--- src/rtl/multicycle_ctrl_pkg.sv ---
// Shared definitions for the multicycle controller: state encodings, opcodes,
// ALU-control classes and the decoded control bundle.
package multicycle_ctrl_pkg;

    typedef enum logic [3:0] {
        S_FETCH  = 4'd0,
        S_DECODE = 4'd1,
        S_MEMADR = 4'd2,
        S_MEMRD  = 4'd3,
        S_MEMWB  = 4'd4,
        S_MEMWR  = 4'd5,
        S_EXEC   = 4'd6,
        S_RCOMP  = 4'd7,
        S_BRANCH = 4'd8,
        S_JUMP   = 4'd9
    } state_t;

    localparam logic [5:0] OP_RTYPE = 6'b000000;
    localparam logic [5:0] OP_LW    = 6'b100011;
    localparam logic [5:0] OP_SW    = 6'b101011;
    localparam logic [5:0] OP_BEQ   = 6'b000100;
    localparam logic [5:0] OP_J     = 6'b000010;

    localparam logic [1:0] ALUOP_ADD   = 2'b00;
    localparam logic [1:0] ALUOP_SUB   = 2'b01;
    localparam logic [1:0] ALUOP_FUNCT = 2'b10;

    localparam logic [1:0] SRCB_B      = 2'b00;
    localparam logic [1:0] SRCB_FOUR   = 2'b01;
    localparam logic [1:0] SRCB_IMM    = 2'b10;
    localparam logic [1:0] SRCB_IMMSH2 = 2'b11;

    localparam logic [1:0] PCSRC_ALU    = 2'b00;
    localparam logic [1:0] PCSRC_ALUOUT = 2'b01;
    localparam logic [1:0] PCSRC_JUMP   = 2'b10;

    typedef struct packed {
        logic [1:0] alu_op;
        logic       alu_src_a;
        logic [1:0] alu_src_b;
        logic       pc_write;
        logic       pc_write_cond;
        logic       ir_write;
        logic       mem_read;
        logic       mem_write;
        logic       reg_write;
        logic       iord;
        logic       mem_to_reg;
        logic       reg_dst;
        logic [1:0] pc_source;
    } ctrl_t;

    function automatic logic is_legal_op(input logic [5:0] op);
        return (op == OP_RTYPE) || (op == OP_LW) || (op == OP_SW) ||
               (op == OP_BEQ) || (op == OP_J);
    endfunction

endpackage

--- src/rtl/ctrl_decode.sv ---
// Moore output decode: maps the current state to the raw control bundle.
// FETCH strobes are qualified with memReady by the parent.
module ctrl_decode
    import multicycle_ctrl_pkg::*;
(
    input  state_t state,
    output ctrl_t  ctrl
);

    always_comb begin
        ctrl = '0;
        case (state)
            S_FETCH: begin
                ctrl.mem_read  = 1'b1;
                ctrl.alu_src_b = SRCB_FOUR;
                ctrl.alu_op    = ALUOP_ADD;
                ctrl.pc_source = PCSRC_ALU;
                ctrl.ir_write  = 1'b1;
                ctrl.pc_write  = 1'b1;
            end
            S_DECODE: begin
                ctrl.alu_src_b = SRCB_IMMSH2;
                ctrl.alu_op    = ALUOP_ADD;
            end
            S_MEMADR: begin
                ctrl.alu_src_a = 1'b1;
                ctrl.alu_src_b = SRCB_IMM;
                ctrl.alu_op    = ALUOP_ADD;
            end
            S_MEMRD: begin
                ctrl.mem_read = 1'b1;
                ctrl.iord     = 1'b1;
            end
            S_MEMWR: begin
                ctrl.mem_write = 1'b1;
                ctrl.iord      = 1'b1;
            end
            S_MEMWB: begin
                ctrl.reg_write  = 1'b1;
                ctrl.mem_to_reg = 1'b1;
            end
            S_EXEC: begin
                ctrl.alu_src_a = 1'b1;
                ctrl.alu_src_b = SRCB_B;
                ctrl.alu_op    = ALUOP_FUNCT;
            end
            S_RCOMP: begin
                ctrl.reg_write = 1'b1;
                ctrl.reg_dst   = 1'b1;
            end
            S_BRANCH: begin
                ctrl.alu_src_a     = 1'b1;
                ctrl.alu_src_b     = SRCB_B;
                ctrl.alu_op        = ALUOP_SUB;
                ctrl.pc_write_cond = 1'b1;
                ctrl.pc_source     = PCSRC_ALUOUT;
            end
            S_JUMP: begin
                ctrl.pc_write  = 1'b1;
                ctrl.pc_source = PCSRC_JUMP;
            end
            default: ctrl = '0;
        endcase
    end

endmodule

--- src/rtl/multicycle_ctrl.sv ---
// Multicycle MIPS-style control unit: sequencing FSM, latched opcode,
// retired-instruction counter and reset-gated datapath strobes.
module multicycle_ctrl
    import multicycle_ctrl_pkg::*;
#(
    parameter int CNT_W = 16
) (
    input  logic             clk,
    input  logic             reset,
    input  logic [5:0]       opCode,
    input  logic             memReady,
    output logic [1:0]       aluOp,
    output logic             aluSrcA,
    output logic [1:0]       aluSrcB,
    output logic             pcWrite,
    output logic             pcWriteCond,
    output logic             irWrite,
    output logic             memRead,
    output logic             memWrite,
    output logic             regWrite,
    output logic             iorD,
    output logic             memtoReg,
    output logic             regDst,
    output logic [1:0]       pcSource,
    output logic             illegalOp,
    output logic [3:0]       state,
    output logic [CNT_W-1:0] retired
);

    state_t           state_reg;
    logic [5:0]       opcode_reg;
    logic [CNT_W-1:0] retired_reg;
    ctrl_t            ctrl;
    logic             in_fetch;

    always_ff @(posedge clk or posedge reset) begin
        if (reset) begin
            state_reg   <= S_FETCH;
            opcode_reg  <= '0;
            retired_reg <= '0;
        end else begin
            case (state_reg)
                S_FETCH: begin
                    if (memReady) state_reg <= S_DECODE;
                end
                S_DECODE: begin
                    opcode_reg <= opCode;
                    case (opCode)
                        OP_RTYPE:    state_reg <= S_EXEC;
                        OP_LW, OP_SW: state_reg <= S_MEMADR;
                        OP_BEQ:      state_reg <= S_BRANCH;
                        OP_J:        state_reg <= S_JUMP;
                        default:     state_reg <= S_FETCH;
                    endcase
                end
                S_MEMADR: begin
                    if (opcode_reg == OP_LW)      state_reg <= S_MEMRD;
                    else if (opcode_reg == OP_SW) state_reg <= S_MEMWR;
                    else                          state_reg <= S_FETCH;
                end
                S_MEMRD: begin
                    if (memReady) state_reg <= S_MEMWB;
                end
                S_MEMWR: begin
                    if (memReady) begin
                        state_reg   <= S_FETCH;
                        retired_reg <= retired_reg + CNT_W'(1);
                    end
                end
                S_EXEC: state_reg <= S_RCOMP;
                S_MEMWB, S_RCOMP, S_BRANCH, S_JUMP: begin
                    state_reg   <= S_FETCH;
                    retired_reg <= retired_reg + CNT_W'(1);
                end
                default: state_reg <= S_FETCH;
            endcase
        end
    end

    ctrl_decode u_decode (
        .state (state_reg),
        .ctrl  (ctrl)
    );

    assign in_fetch = (state_reg == S_FETCH);

    // In FETCH the IR/PC load only when the memory read actually completes.
    assign irWrite     = ctrl.ir_write & memReady & ~reset;
    assign pcWrite     = ctrl.pc_write & (~in_fetch | memReady) & ~reset;
    assign pcWriteCond = ctrl.pc_write_cond & ~reset;
    assign memWrite    = ctrl.mem_write & ~reset;
    assign regWrite    = ctrl.reg_write & ~reset;
    assign illegalOp   = (state_reg == S_DECODE) & ~is_legal_op(opCode) & ~reset;

    assign aluOp    = ctrl.alu_op;
    assign aluSrcA  = ctrl.alu_src_a;
    assign aluSrcB  = ctrl.alu_src_b;
    assign memRead  = ctrl.mem_read;
    assign iorD     = ctrl.iord;
    assign memtoReg = ctrl.mem_to_reg;
    assign regDst   = ctrl.reg_dst;
    assign pcSource = ctrl.pc_source;
    assign state    = state_reg;
    assign retired  = retired_reg;

endmodule

--- config.mk ---
export PLATFORM = asap7
export DESIGN_NAME = multicycle_ctrl
export DESIGN_NICKNAME = d
export VERILOG_FILES = /design/src/rtl/multicycle_ctrl_pkg.sv /design/src/rtl/ctrl_decode.sv /design/src/rtl/multicycle_ctrl.sv
export SDC_FILE = /design/constraint.sdc
export NUM_CORES = 1
export LEC_CHECK = 0
export BUFFER_PORTS_ARGS = -buffer_cell BUFx2_ASAP7_75t_R
export CAP_MARGIN = 25
export CORE_MARGIN = 0.5
export CORE_UTILIZATION = 54
export CORNER = TC
export DETAILED_ROUTE_END_ITERATION = 12
export GPL_TIMING_DRIVEN = 0
export PLACE_DENSITY = 0.89
export SYNTH_ARGS = -nofsm -noshare
export SYNTH_HDL_FRONTEND = slang
export SYNTH_HIERARCHICAL = 1
export SYNTH_MINIMUM_KEEP_SIZE = 0
export SYNTH_SLANG_ARGS = --single-unit
--- constraint.sdc ---
# times in ps, capacitances in fF
create_clock -name clk -period 370 [get_ports clk]
set_input_delay 37 -clock clk [delete_from_list [all_inputs] [get_ports clk]]
set_output_delay 37 -clock clk [all_outputs]
set_load 0.5 [all_outputs]
==> out/summary.md, run 1 <==
Across the run, the number of max-cap violations was 0. At the worst endpoint, the required time is 333 ps. Startpoint type of the worst setup path: a flop. For this block, wires on M2 add up to 139 um. The worst setup margin came out at 15.9 ps. TritonCTS built the clock tree. Number of design rule violations left after detail routing: 0. Entering global routing, the biggest net connects 32 pins. Worst hold path class: input pin to flop. Setup repair after global routing left no endpoint under its margin. The fraction of registers with async set/reset was 1.00; the width of the die was 7.72 um. The fraction of the cycle the final worst path needs works out to 0.957. The run gives 46 as the DRC violation total after the first TritonRoute iteration. For the pin with the worst max-slew slack, the measured transition is 245 ps. The maximum cell stage delay along the critical path was 92 ps; the share of cells above drive strength 1 was 0.421. In this run the clock root is driven by a BUFx2_ASAP7_75t_R. The synthesis-to-finish area growth works out to 25.7%. By area, the combinational part of the netlist is dominated by simple AND/OR/NAND/NOR gates.

The tools report the max-slew violation total from the final report as 0. The quantity of gates resized following cts is 0, and the flip-flop and latch count after synthesis is 26. The completed layout was analyzed and its total power is 0.441 mW.

The cell class contributing the biggest share of worst-path delay is flip-flops. The logs give 26 for the clock sink count and 0 for the number of setup violations in the final report. In this run, CTS created clock tree buffers numbering 3. In this design, the critical path's most frequently occurring cell is OA21x2_ASAP7_75t_R. Headroom to the max-slew limit: 0.235. The adder-cell share of the synthesized area was 0; the standard cell core area was 43.0 um^2.

The clock passes through at most 2 buffers. Critical path arrival: 317 ps. Along the worst path, the maximum fanout reaches 12. The tools report the worst vdd rail ir drop as 3040 uV. In the final timing run, aggregate negative setup slack is 0 ps. For this run, the leading register cell type out of synthesis is DFFASRHQNx1_ASAP7_75t_R. From bottom edge to top edge, the die measures 7.72 um.

The post-synthesis xor/xnor area fraction is 0.123. The smallest clock period supported by the final layout is computed as 354 ps. Detailed routing placed a total of 38 um of wire on M4.

The logs give 0.567 for the effective utilization at floorplan and 1,715 for the via count. For the routed length on M3, the log shows 196 um. The category of the critical setup timing path is flop to output port. The logs give 0 for the remaining global-route overflow and 2 for the number of detailed-route iterations in the first pass.

Wires add up to 391 um. The run gives 61.3 ps as the worst setup timing slack at the placement stage. Number of cells on the critical path: 6. The clock arrives with 5.66 ps of skew. The die covers 59.7 um^2. The worst hold path depth works out to 2. For this design, the CTS-stage hold fixing added 0 buffers. The number of H-tree branching levels is 1.

Together, buffers and inverters on the worst path number 3. The number of global-route vias before repair was 1,538; the instance count of the mapped netlist was 177. After synthesis, the mean cell area works out to 0.138 um^2. The worst setup path is captured at an output port. The count of cell types in the netlist is 35. Area fraction in compound gates after synthesis: 0.121. The power density of the placed cells was 14,400 nW/um^2; the warning count from the yosys run was 33. In the routed layout, each cell is associated on average with a via count of 5.68. The detailed-route wire length per cell was 1.29 um; the maximum achievable frequency was 2820 MHz. The register with the most flip-flops in the layout has 16 of them.

The tools report the number of placement rows as 24. Counting cells, the worst reg-to-reg path comes to 7. The largest individual stage delay along the critical path comes from the cell DFFASRHQNx1_ASAP7_75t_R.

Number of nets in the layout: 264. The count of buffers from port buffering was 45; the clock insertion delay at the later pin of the skew report was 51 ps. The first-pass GRT wire length is 652 um. After synthesis the cells add up to 24.4 um^2. The tools report the number of endpoints with negative hold slack in the final report as 0. The global-route total usage across every layer came out at 0.0857. The share of the yosys chip area belonging to registers is 0.404.

The flow ran to the end, and the final reports show no timing, DRC or antenna violations. The number of diodes added for antenna fixing is 0, and the remaining number of nets flagged by the antenna check after routing is 0. For this design the static power due to leakage is 23.9 nW.

The wire-length estimate of the detail-placed layout is 310 um. Final weighted congestion of routability-driven global placement: 0.512. Traced cell by cell, the critical path runs through INVx2, INVx1, OA21x2, OA21x2, OA211x2, BUFx2. The share of synthesized cell area in and, or, nand and nor gates works out to 0.252. After clock tree synthesis, the setup repair step added 0 buffers. The clock slew seen by the registers of the worst setup and hold paths was 43 ps; the number of top-level pins was 46.
-- Yosys cell counts (all sizes together), types with 4 or more instances --
| cell | count | area [um^2] |
|---|---|---|
| AND3 | 12 | 1.17 |
| AND4 | 4 | 0.437 |
| INV | 33 | 1.55 |
| AO21 | 4 | 0.350 |
| DFFASRHQN | 26 | 9.86 |
| NOR2 | 8 | 0.758 |
| BUF | 8 | 0.875 |
| OR3 | 10 | 0.875 |
| OR4 | 8 | 0.816 |
| XNOR2 | 16 | 2.67 |
| OA21 | 12 | 1.22 |
| NAND2 | 8 | 0.700 |
| AND2 | 8 | 0.700 |
-- cell type report --
type | instances | area [um^2]
Buffer | 8 | 0.875
Clock buffer | 3 | 0.219
Clock inverter | 1 | 0.0729
Fill cell | 248 | 12.3
Inverter | 33 | 1.55
Multi-Input combinational cell | 109 | 12.1
Sequential cell | 26 | 9.86
Tap cell | 48 | 1.40
Tie cell | 26 | 1.14
Timing Repair Buffer | 48 | 3.50
-- final timing paths --
kind | startpoint | to | slack, ps
max in group asynchronous | reset | retired[3] | 283
min in group asynchronous | reset | opcode_reg[2] | 44
min reg2reg | retired[15] | retired[15] | 63
max | state[0] | pcWrite | 16
min | opCode[4] | opcode_reg[4] | 4
max reg2reg | state[0] | retired[10] | 59
-- worst reg2reg max path: cells and delay by family (launching register included) --
family,cells,stage delay [ps]
AO/OA/AOI/OAI,1,28
buffers and inverters,2,70
flip-flops,1,92
AND/OR/NAND/NOR,3,89
XOR/XNOR,1,15
-- per-stage QoR --
stage / cells / instance area (um^2) / hold WS [ps] / utilization
2_1_floorplan: 202 / 25.5 / 47.7 / -
3_3_place_gp: 295 / 30.2 / 65.3 / 0.702
3_5_place_dp: 295 / 30.2 / 66.0 / 0.702
4_1_cts: 299 / 30.5 / 0.349 / 0.708
5_1_grt: 302 / 30.7 / 0.538 / 0.713
6_report: 302 / 30.7 / 4.33 / 0.713
-- cells by family (layout without fill, tap and decap cells) --
family,Yosys count,in the layout
AOI/OAI and AO/OA,27,27
xor gates and xnor gates,18,18
buffers and inverters,41,93
DFF,26,26
other,1,26
and+or+nand+nor,64,64
-- where the power goes --
| part | total [mW] | internal, mW | switching (mW) |
|---|---|---|---|
| Combinational | 0.254 | 0.143 | 0.111 |
| Sequential | 0.152 | 0.121 | 0.0313 |
| Clock | 0.0350 | 0.00962 | 0.0254 |
| Total | 0.441 | 0.273 | 0.168 |
-- layer usage --
layer  global-route usage  share of wire  vias to the layer above
M7                      0              0                        -
M6                      0              0                        0
M5                 0.0277          0.043                        0
M4                 0.0200          0.097                       28
M3                  0.172           0.50                      103
M2                  0.200           0.36                      889
M1                      -              -                      695
-- cell usage in the layout (no fill, tap or decap), types with 2 or more instances in the layout --
cell type and instances:
AND2x2_ASAP7_75t_R 8, AND3x1_ASAP7_75t_R 11, AND4x1_ASAP7_75t_R 2, AND4x2_ASAP7_75t_R 2, AO21x1_ASAP7_75t_R 4, BUFx2_ASAP7_75t_R 55, BUFx3_ASAP7_75t_R 2, DFFASRHQNx1_ASAP7_75t_R 26
INVx1_ASAP7_75t_R 27, INVx2_ASAP7_75t_R 5, INVx3_ASAP7_75t_R 2, NAND2x1_ASAP7_75t_R 8, NOR2x1_ASAP7_75t_R 7, OA211x2_ASAP7_75t_R 3, OA21x2_ASAP7_75t_R 12, OAI21x1_ASAP7_75t_R 3
OR2x2_ASAP7_75t_R 2, OR3x1_ASAP7_75t_R 10, OR4x1_ASAP7_75t_R 8, OR5x1_ASAP7_75t_R 3, TIEHIx1_ASAP7_75t_R 26, XNOR2x1_ASAP7_75t_R 7, XNOR2x2_ASAP7_75t_R 9
No activity file was read; power rests on OpenSTA's default activity.
==> run 2, diff against run 1 <==
--- a/config.mk
+++ b/config.mk
@@ -5,14 +5,14 @@
 export SDC_FILE = /design/constraint.sdc
 export NUM_CORES = 1
 export LEC_CHECK = 0
-export BUFFER_PORTS_ARGS = -buffer_cell BUFx2_ASAP7_75t_R
 export CAP_MARGIN = 25
 export CORE_MARGIN = 0.5
-export CORE_UTILIZATION = 54
+export CORE_UTILIZATION = 62
 export CORNER = TC
 export DETAILED_ROUTE_END_ITERATION = 12
+export DONT_BUFFER_PORTS = 1
 export GPL_TIMING_DRIVEN = 0
-export PLACE_DENSITY = 0.89
+export PLACE_DENSITY = 0.88
 export SYNTH_ARGS = -nofsm -noshare
 export SYNTH_HDL_FRONTEND = slang
 export SYNTH_HIERARCHICAL = 1
==> run 2 against run 1 <==
Sequential power about the same; clock power about the same; setup slack gained 21 ps; fmax is 6.3% higher; final cell count fell by 12%; critical path type unchanged; largest cell class unchanged; highest routed layer unchanged.
==> out/summary.md, run 2 (synthesis results as in run 1) <==
The maximum achievable frequency is 3000 MHz (was 2820 MHz), and the leakage power total is 20.1 nW (was 23.9 nW). Leading cell types in the layout, fill and taps excluded: 27 x INVx1_ASAP7_75t_R, 26 x DFFASRHQNx1_ASAP7_75t_R, 26 x TIEHIx1_ASAP7_75t_R, 21 x BUFx2_ASAP7_75t_R, 12 x OA21x2_ASAP7_75t_R (was 55 x BUFx2_ASAP7_75t_R, 27 x INVx1_ASAP7_75t_R, 26 x DFFASRHQNx1_ASAP7_75t_R, 26 x TIEHIx1_ASAP7_75t_R, 12 x OA21x2_ASAP7_75t_R). The number of global-route vias before repair was 1,590 (was 1,538); the fraction of the cycle the final worst path needs was 0.900 (was 0.957).

Cell type with the highest occurrence count on the critical path: OA21x2_ASAP7_75t_R (unchanged). Setup clock skew after layout: 4.99 ps (was 5.66 ps). The pin count of the biggest net entering global routing is 32 (unchanged), and the worst hold path depth is 3 (was 2). Capture instance of the worst register-to-register path: retired[7] (was retired[10]).

The flip-flop count of the largest register after layout works out to 16 (unchanged). The category of the critical setup timing path was flop to output port (unchanged). Number of placement rows: 23 (was 24). The end of the worst hold path was state[1] (was opcode_reg[4]). Critical-path cell list: INVx2, INVx1, OA21x2, OA21x2, OA211x2 (was INVx2, INVx1, OA21x2, OA21x2, OA211x2, BUFx2). The run gives 51 ps (about the same) as the clock insertion delay at the later pin of the skew report. The post-detailed-route via-to-cell ratio was 6.32 (was 5.68). For the first-pass GRT wire length, the log shows 689 um (was 652 um). The clock buffer count from CTS is 3 (unchanged). For the DRC violation total after the first TritonRoute iteration, the log shows 66 (was 46). Required time reported for the critical path endpoint: 333 ps (about the same). The run gives 0 (unchanged) as the number of endpoints with negative hold slack in the final report. The time the final worst path needs with I/O delays and setup was 333 ps (was 354 ps). The launch point of the worst path was state[0] (unchanged).

Detailed placement HPWL: 312 um (was 310 um). For the number of nets in the layout, the log shows 230 (was 264). The height of the die is 7.28 um (was 7.72 um), and the accumulated negative setup slack is 0 ps (unchanged). The max-slew violation total from the final report is 0 (unchanged). The detailed-route wire length per cell was 1.60 um (was 1.29 um). Critical path arrival: 296 ps (was 317 ps). Setup repair after global routing left no endpoint under its margin. The post-route standard cell area excluding fillers is 28.2 um^2 (was 30.7 um^2).

The count of buffers from port buffering was 0 (was 45); the width of the die was 7.28 um (was 7.72 um). The power density of the placed cells works out to 15,000 nW/um^2 (was 14,400 nW/um^2). The number of H-tree branching levels was 1 (unchanged); the number of setup violations in the final report was 0 (unchanged).

The run gives 38.6 um^2 (was 43.0 um^2) as the standard cell core area. Number of detailed-route iterations in the first pass: 3 (was 2). Number of top-level pins: 46 (unchanged). The flow ran to the end, and the final reports show no timing, DRC or antenna violations. The run gives 0.504 (was 0.512) as the final weighted congestion of routability-driven global placement. The startpoint of the most critical hold path was opCode[4] (unchanged). The nature of the critical path endpoint is an output port (unchanged). The synthesis-to-finish area growth works out to 15.3% (was 25.7%). The master of the slowest instance on the critical path is DFFASRHQNx1_ASAP7_75t_R (unchanged). Maximum cell stage delay along the critical path: 92 ps (about the same). The global-route total usage across every layer is 0.104 (was 0.0857), and the clock sink count is 26 (unchanged). The logs give 0.217 (was 0.235) for the headroom to the max-slew limit and 0 (unchanged) for the remaining global-route overflow. The number of buffers added for setup after CTS was 0 (unchanged); the clock slew seen by the registers of the worst setup and hold paths was 45 ps (was 43 ps). The remaining number of nets flagged by the antenna check after routing was 0 (unchanged). The buffer levels on the longest clock path was 2 (unchanged).

The logs give 0 (unchanged) for the quantity of gates resized following cts and 0.633 (was 0.567) for the effective utilization at floorplan. The buffer cell driving the clock tree root was BUFx2_ASAP7_75t_R (unchanged). Count of cells along the worst register-to-register path: 7 (unchanged). Origin of the critical flop-to-flop path: state[0] (unchanged). The tools report the worst vdd rail ir drop as 5830 uV (was 3040 uV). TritonCTS built the clock tree. The run gives 26.9 um^2 (was 30.2 um^2) as the area after detailed placement. The tools report the post-detailed-routing wire length as 425 um (was 391 um). Number of design rule violations left after detail routing: 0 (unchanged). Leading cell type in the layout, fill and taps excluded: INVx1_ASAP7_75t_R (was BUFx2_ASAP7_75t_R). For the minimum setup slack among reg-to-reg paths, the log shows 55 ps (was 59 ps). For the die area, the log shows 52.9 um^2 (was 59.7 um^2). The worst hold path class is input pin to flop (unchanged). The number of diodes added for antenna fixing was 0 (unchanged). The via count came out at 1,680 (was 1,715). The transition at the pin with the smallest max-transition slack is 251 ps (was 245 ps).

The tools report the startpoint type of the worst setup path as a flop (unchanged). The number of max-cap violations was 0 (unchanged); the maximum fanout count along the critical path was 12 (unchanged). The share of cells above drive strength 1 was 0.332 (was 0.421).
## run 2: cell types whose count changed in the layout (fill, tap and decap cells not counted)
cell | before | now
BUFx2_ASAP7_75t_R | 55 | 21
## run 2: final cells by class
type,instances,area [um^2]
tie,26,1.14
inverter,33,1.55
fill,206,10.4
buffer,8,0.875
timing repair buffer,14,1.02
clock buffer,3,0.219
tap,46,1.34
sequential,26,9.86
clock inverter,1,0.0729
multi-input combinational,109,12.1
## run 2: power by group
group          total [mW]  internal (mW)  switching, mW
Clock              0.0351        0.00963         0.0255
Sequential          0.153          0.121         0.0319
Combinational       0.233          0.124          0.109
Total               0.422          0.255          0.166
## run 2: what timing repair did
action	4_1_cts	5_1_grt
hold endpoints to repair	8	2
hold buffers	12	2
setup endpoints to repair	0	0
## run 2: worst max-delay path by stage
| stage | end |
|---|---|
| 2_1_floorplan | retired[10] |
| 3_3_place_gp | retired[10] |
| 3_5_place_dp | retired[7] |
| 4_1_cts | pcWrite |
| 5_1_grt | pcWrite |
| 6_report | pcWrite |
## run 2: per-stage QoR
step                      total power, mW   util  worst slack (ps)  hold WS (ps)  instances
after CTS                           0.420  0.727              40.0         0.225        264
after global routing                0.437  0.730              28.5          2.86        266
final                               0.422  0.730              37.0          6.22        266
after global placement              0.366  0.696              69.6          47.9        248
after detailed placement            0.373  0.696              62.6          47.9        248
after floorplan                     0.352      -              84.7          47.7        202
## run 2: layer usage
metal  vias to the layer above  global-route usage  wire length [um]
M2                         903               0.231               135
M3                         114               0.224               226
M4                          36              0.0238                36
M6                           0                   0                 0
M1                         627                   -                 -
M7                           -                   0                 0
M5                           0              0.0322                26
## run 2: critical path, delay by kind of cell, from the launching register on
kind                   cells  cell delay [ps]
buffers and inverters      2               70
DFF                        1               92
AOI/OAI and AO/OA          3               82
==> run 3, diff against run 2 <==
--- a/config.mk
+++ b/config.mk
@@ -15,6 +15,4 @@
 export PLACE_DENSITY = 0.88
 export SYNTH_ARGS = -nofsm -noshare
 export SYNTH_HDL_FRONTEND = slang
-export SYNTH_HIERARCHICAL = 1
-export SYNTH_MINIMUM_KEEP_SIZE = 0
 export SYNTH_SLANG_ARGS = --single-unit
==> run 3 against run 2 <==
Setup slack got worse by 10 ps; fmax fell by 3.0%; synthesized area fell by 2.8%; utilization rose by 2.6 points; register-to-register slack improved by 12 ps; clock power rose by 1%; critical path type unchanged.
==> out/summary.md, run 3 <==
Area after detailed placement: 26.1 um^2 (was 26.9 um^2). The fraction of registers with async set/reset works out to 1.00 (unchanged). Buffer cell driving the clock tree root: BUFx2_ASAP7_75t_R (unchanged). The count of cell types in the netlist came out at 27 (was 35). The worst hold path depth was 3 (unchanged).

Clock slew seen by the registers of the worst setup and hold paths: 45 ps (about the same). The number of fillers in the final layout came out at 185 (was 206). The run finished with clean final reports. The accumulated negative setup slack was 0 ps (unchanged); the via count was 1,675 (was 1,680). The run gives 0 (unchanged) as the number of buffers added for setup after CTS. The logs give 150 um (was 135 um) for the sum of routed wire segments on M2 and 2 (unchanged) for the buffer levels on the longest clock path. The share of the yosys chip area belonging to registers came out at 0.415 (was 0.404). Time the final worst path needs with I/O delays and setup: 343 ps (was 333 ps).

The power dissipated by switching net loads is 0.144 mW (was 0.166 mW). The remaining global-route overflow was 0 (unchanged). For the global-route total usage across every layer, the log shows 0.109 (was 0.104).

The clock insertion delay at the later pin of the skew report is 51 ps (about the same), and the final weighted congestion of routability-driven global placement is 0.537 (was 0.504). The number of max-cap violations is 0 (unchanged), and the number of setup violations in the final report is 0 (unchanged). Number of placement rows: 22 (was 23). The detailed-route wire length per cell came out at 1.63 um (was 1.60 um). The maximum achievable frequency was 2910 MHz (was 3000 MHz); the first-pass GRT wire length was 713 um (was 689 um). Number of top-level pins: 46 (unchanged). Leading cell types in the layout, fill and taps excluded: 26 x BUFx2_ASAP7_75t_R, 26 x INVx1_ASAP7_75t_R, 26 x DFFASRHQNx1_ASAP7_75t_R, 26 x TIEHIx1_ASAP7_75t_R (was 27 x INVx1_ASAP7_75t_R, 26 x DFFASRHQNx1_ASAP7_75t_R, 26 x TIEHIx1_ASAP7_75t_R, 21 x BUFx2_ASAP7_75t_R, 12 x OA21x2_ASAP7_75t_R).

Required time reported for the critical path endpoint: 333 ps (about the same). The standard cell core area was 36.2 um^2 (was 38.6 um^2). The fraction of power spent switching nets came out at 0.403 (was 0.395).

TritonCTS built the clock tree. The synthesis-to-finish area growth works out to 15.5% (was 15.3%). The cell accounting for the most synthesized area is DFFASRHQNx1_ASAP7_75t_R (unchanged). Predominant post-synthesis flop cell: DFFASRHQNx1_ASAP7_75t_R (unchanged). The power density of the placed cells was 13,000 nW/um^2 (was 15,000 nW/um^2); the pin count of the biggest net entering global routing was 30 (was 32). The transition at the pin with the smallest max-transition slack was 238 ps (was 251 ps). The run gives 25 (was 66) as the DRC violation total after the first TritonRoute iteration.

The largest family of logic cells by synthesized area was simple AND/OR/NAND/NOR gates (unchanged). The run gives 0.099 (was 0.083) as the power share of the clock group. Post-synth design cell area: 23.7 um^2 (was 24.4 um^2).

For the routed length on M3, the log shows 205 um (was 226 um). The tools report the number of H-tree branching levels as 1 (unchanged). The headroom to the max-slew limit was 0.256 (was 0.217). Fraction of the cycle the final worst path needs: 0.928 (was 0.900). The logs give 0.655 (was 0.633) for the effective utilization at floorplan and 0 (unchanged) for the number of design rule violations left after detail routing. The run gives 1 (was 33) as the warning count from the yosys run. The tools report the instance count of the mapped netlist as 174 (was 177). The worst hold path class is input pin to flop (unchanged).

For the remaining number of nets flagged by the antenna check after routing, the log shows 0 (unchanged). Top post-synthesis cells by count: 26 x DFFASRHQNx1_ASAP7_75t_R, 26 x INVx1_ASAP7_75t_R, 13 x OR4x1_ASAP7_75t_R, 13 x XNOR2x2_ASAP7_75t_R, 12 x OR3x1_ASAP7_75t_R (was 27 x INVx1_ASAP7_75t_R, 26 x DFFASRHQNx1_ASAP7_75t_R, 12 x OA21x2_ASAP7_75t_R, 11 x AND3x1_ASAP7_75t_R, 10 x OR3x1_ASAP7_75t_R). The number of global-route vias before repair was 1,606 (was 1,590); the flip-flop count of the largest register after layout was 16 (unchanged). The tools report the startpoint type of the worst setup path as a flop (unchanged). The share of cells above drive strength 1 came out at 0.318 (was 0.332). The maximum fanout count along the critical path was 10 (was 12). The clock buffer count from CTS came out at 3 (unchanged). The height of the die works out to 7.19 um (was 7.28 um). Area share of the largest cell type after synthesis: 0.415 (was 0.404).

The tools report the detailed placement HPWL as 322 um (was 312 um). The number of diodes added for antenna fixing was 0 (unchanged); the share of synthesized cell area in and, or, nand and nor gates was 0.260 (was 0.252). Cells taking the most area after synthesis: DFFASRHQNx1_ASAP7_75t_R 42%, XNOR2x2_ASAP7_75t_R 8.8%, OR4x1_ASAP7_75t_R 5.6% (was DFFASRHQNx1_ASAP7_75t_R 40%, XNOR2x2_ASAP7_75t_R 5.9%, OA21x2_ASAP7_75t_R 5.0%). The run gives 0.538 (was 0.554) as the part of the total power dissipated in combinational logic. Post-synthesis xor/xnor area fraction: 0.117 (was 0.123). The run gives 227 (was 230) as the number of nets in the layout.

The M4 routed wirelength came out at 54 um (was 36 um). Width of the die: 7.19 um (was 7.28 um). The category of the critical setup timing path is flop to output port (unchanged).

The number of detailed-route iterations in the first pass is 2 (was 3). The logs give 0.362 (was 0.363) for the sequential share of power and 26 (unchanged) for the clock sink count. The critical path arrival was 306 ps (was 296 ps); the post-detailed-routing wire length was 426 um (was 425 um). The count of buffers from port buffering was 0 (unchanged); the synthesized area per cell was 0.136 um^2 (was 0.138 um^2). Setup repair after global routing left no endpoint under its margin. The post-detailed-route via-to-cell ratio is 6.42 (was 6.32), and the internal power contribution is 0.213 mW (was 0.255 mW). The number of endpoints with negative hold slack in the final report was 0 (unchanged). For the leakage power total, the log shows 19.1 nW (was 20.1 nW). For the final total power, the log shows 0.358 mW (was 0.422 mW).

The tools report the setup clock skew after layout as 4.85 ps (was 4.99 ps). The flip-flop and latch count after synthesis works out to 26 (unchanged). The tools report the die area as 51.7 um^2 (was 52.9 um^2). The area fraction in compound gates after synthesis is 0.113 (was 0.121), and the max-slew violation total from the final report is 0 (unchanged). The adder-cell share of the synthesized area came out at 0 (unchanged). The count of cells along the worst register-to-register path is 8 (was 7). The post-route standard cell area excluding fillers was 27.4 um^2 (was 28.2 um^2); the quantity of gates resized following cts was 0 (unchanged). The nature of the critical path endpoint was an output port (unchanged).

The run gives 4310 uV (was 5830 uV) as the worst vdd rail ir drop.
-- run 3: cell count changes in the layout (fill, tap and decap cells not counted), moves of 2 or more --
| cell | before | now |
|---|---|---|
| AND3x1_ASAP7_75t_R | 11 | 5 |
| BUFx2_ASAP7_75t_R | 21 | 26 |
| INVx2_ASAP7_75t_R | 5 | 0 |
| OR4x1_ASAP7_75t_R | 8 | 13 |
| XNOR2x1_ASAP7_75t_R | 7 | 3 |
| XNOR2x2_ASAP7_75t_R | 9 | 13 |
| NAND2x1_ASAP7_75t_R | 8 | 11 |
| AND4x2_ASAP7_75t_R | 2 | 0 |
| AOI21x1_ASAP7_75t_R | 1 | 3 |
| NOR2x1_ASAP7_75t_R | 7 | 5 |
| OA211x2_ASAP7_75t_R | 3 | 1 |
| OR3x1_ASAP7_75t_R | 10 | 12 |
| OR5x1_ASAP7_75t_R | 3 | 5 |
-- run 3: cell type report --
cell class	count	area, um^2	share of cell area
inverters	28	1.28	0.0468
multi-input cells	107	11.6	0.424
clock buffers	3	0.219	0.00797
plain buffers	12	0.919	0.0335
tie cells	26	1.14	0.0415
flip-flops and latches	26	9.86	0.359
repair buffers	14	1.02	0.0372
clock inverters	1	0.0729	0.00266
well taps	44	1.28	0.0468
-- run 3: power by group through the flow --
| stage | sequential [mW] | combinational (mW) | clock [mW] |
|---|---|---|---|
| after floorplan | 0.128 | 0.163 | 0 |
| after global placement | 0.131 | 0.175 | 0 |
| after detailed placement | 0.132 | 0.178 | 0 |
| after CTS | 0.129 | 0.192 | 0.0357 |
| after global routing | 0.131 | 0.201 | 0.0379 |
| final | 0.130 | 0.193 | 0.0356 |
-- run 3: critical path: stages, from the launching register on --
cell and delay [ps]:
DFFASRHQNx1_ASAP7_75t_R 74, BUFx2_ASAP7_75t_R 41, NAND2x1_ASAP7_75t_R 20, OR3x1_ASAP7_75t_R 32
BUFx2_ASAP7_75t_R 29, BUFx2_ASAP7_75t_R 38, NAND2x1_ASAP7_75t_R 20
-- run 3: logic make-up after synthesis --
kind of cell | Yosys count
compound gates | 25
xor+xnor | 17
simple gates | 65
other cells | 1
buf+inv | 40
flops | 26
-- run 3: worst paths after layout --
kind | start | endpoint | slack, ps
worst min-delay path | memReady | state[2] | 9
worst min register to register | retired[15] | retired[15] | 66
worst max-delay path | state[1] | aluSrcB[1] | 27
max in group asynchronous | reset | opcode_reg[2] | 309
min in group asynchronous | reset | state[2] | 20
worst max register to register | state[1] | opcode_reg[0] | 67
-- run 3: stage by stage --
| stage | std cells | hold slack (ps) | util | worst slack, ps |
|---|---|---|---|---|
| 2_1_floorplan | 199 | 43.8 | - | 90.5 |
| 3_3_place_gp | 243 | 45.3 | 0.720 | 80.6 |
| 3_5_place_dp | 243 | 46.8 | 0.720 | 77.7 |
| 4_1_cts | 259 | 0.197 | 0.753 | 29.0 |
| 5_1_grt | 261 | 8.84 | 0.757 | 16.8 |
| 6_report | 261 | 8.61 | 0.757 | 26.6 |
-- run 3: metal layers --
layer  GRT usage  part of all wire
M2         0.251              0.35
M3         0.221              0.48
M4        0.0348              0.13
M5        0.0273             0.038
M6             0                 0
M7             0                 0
-- run 3: timing repair --
| action | CTS | global route |
|---|---|---|
| setup endpoints to repair | 0 | 0 |
| hold buffers | 12 | 2 |
| hold endpoints to repair | 8 | 2 |
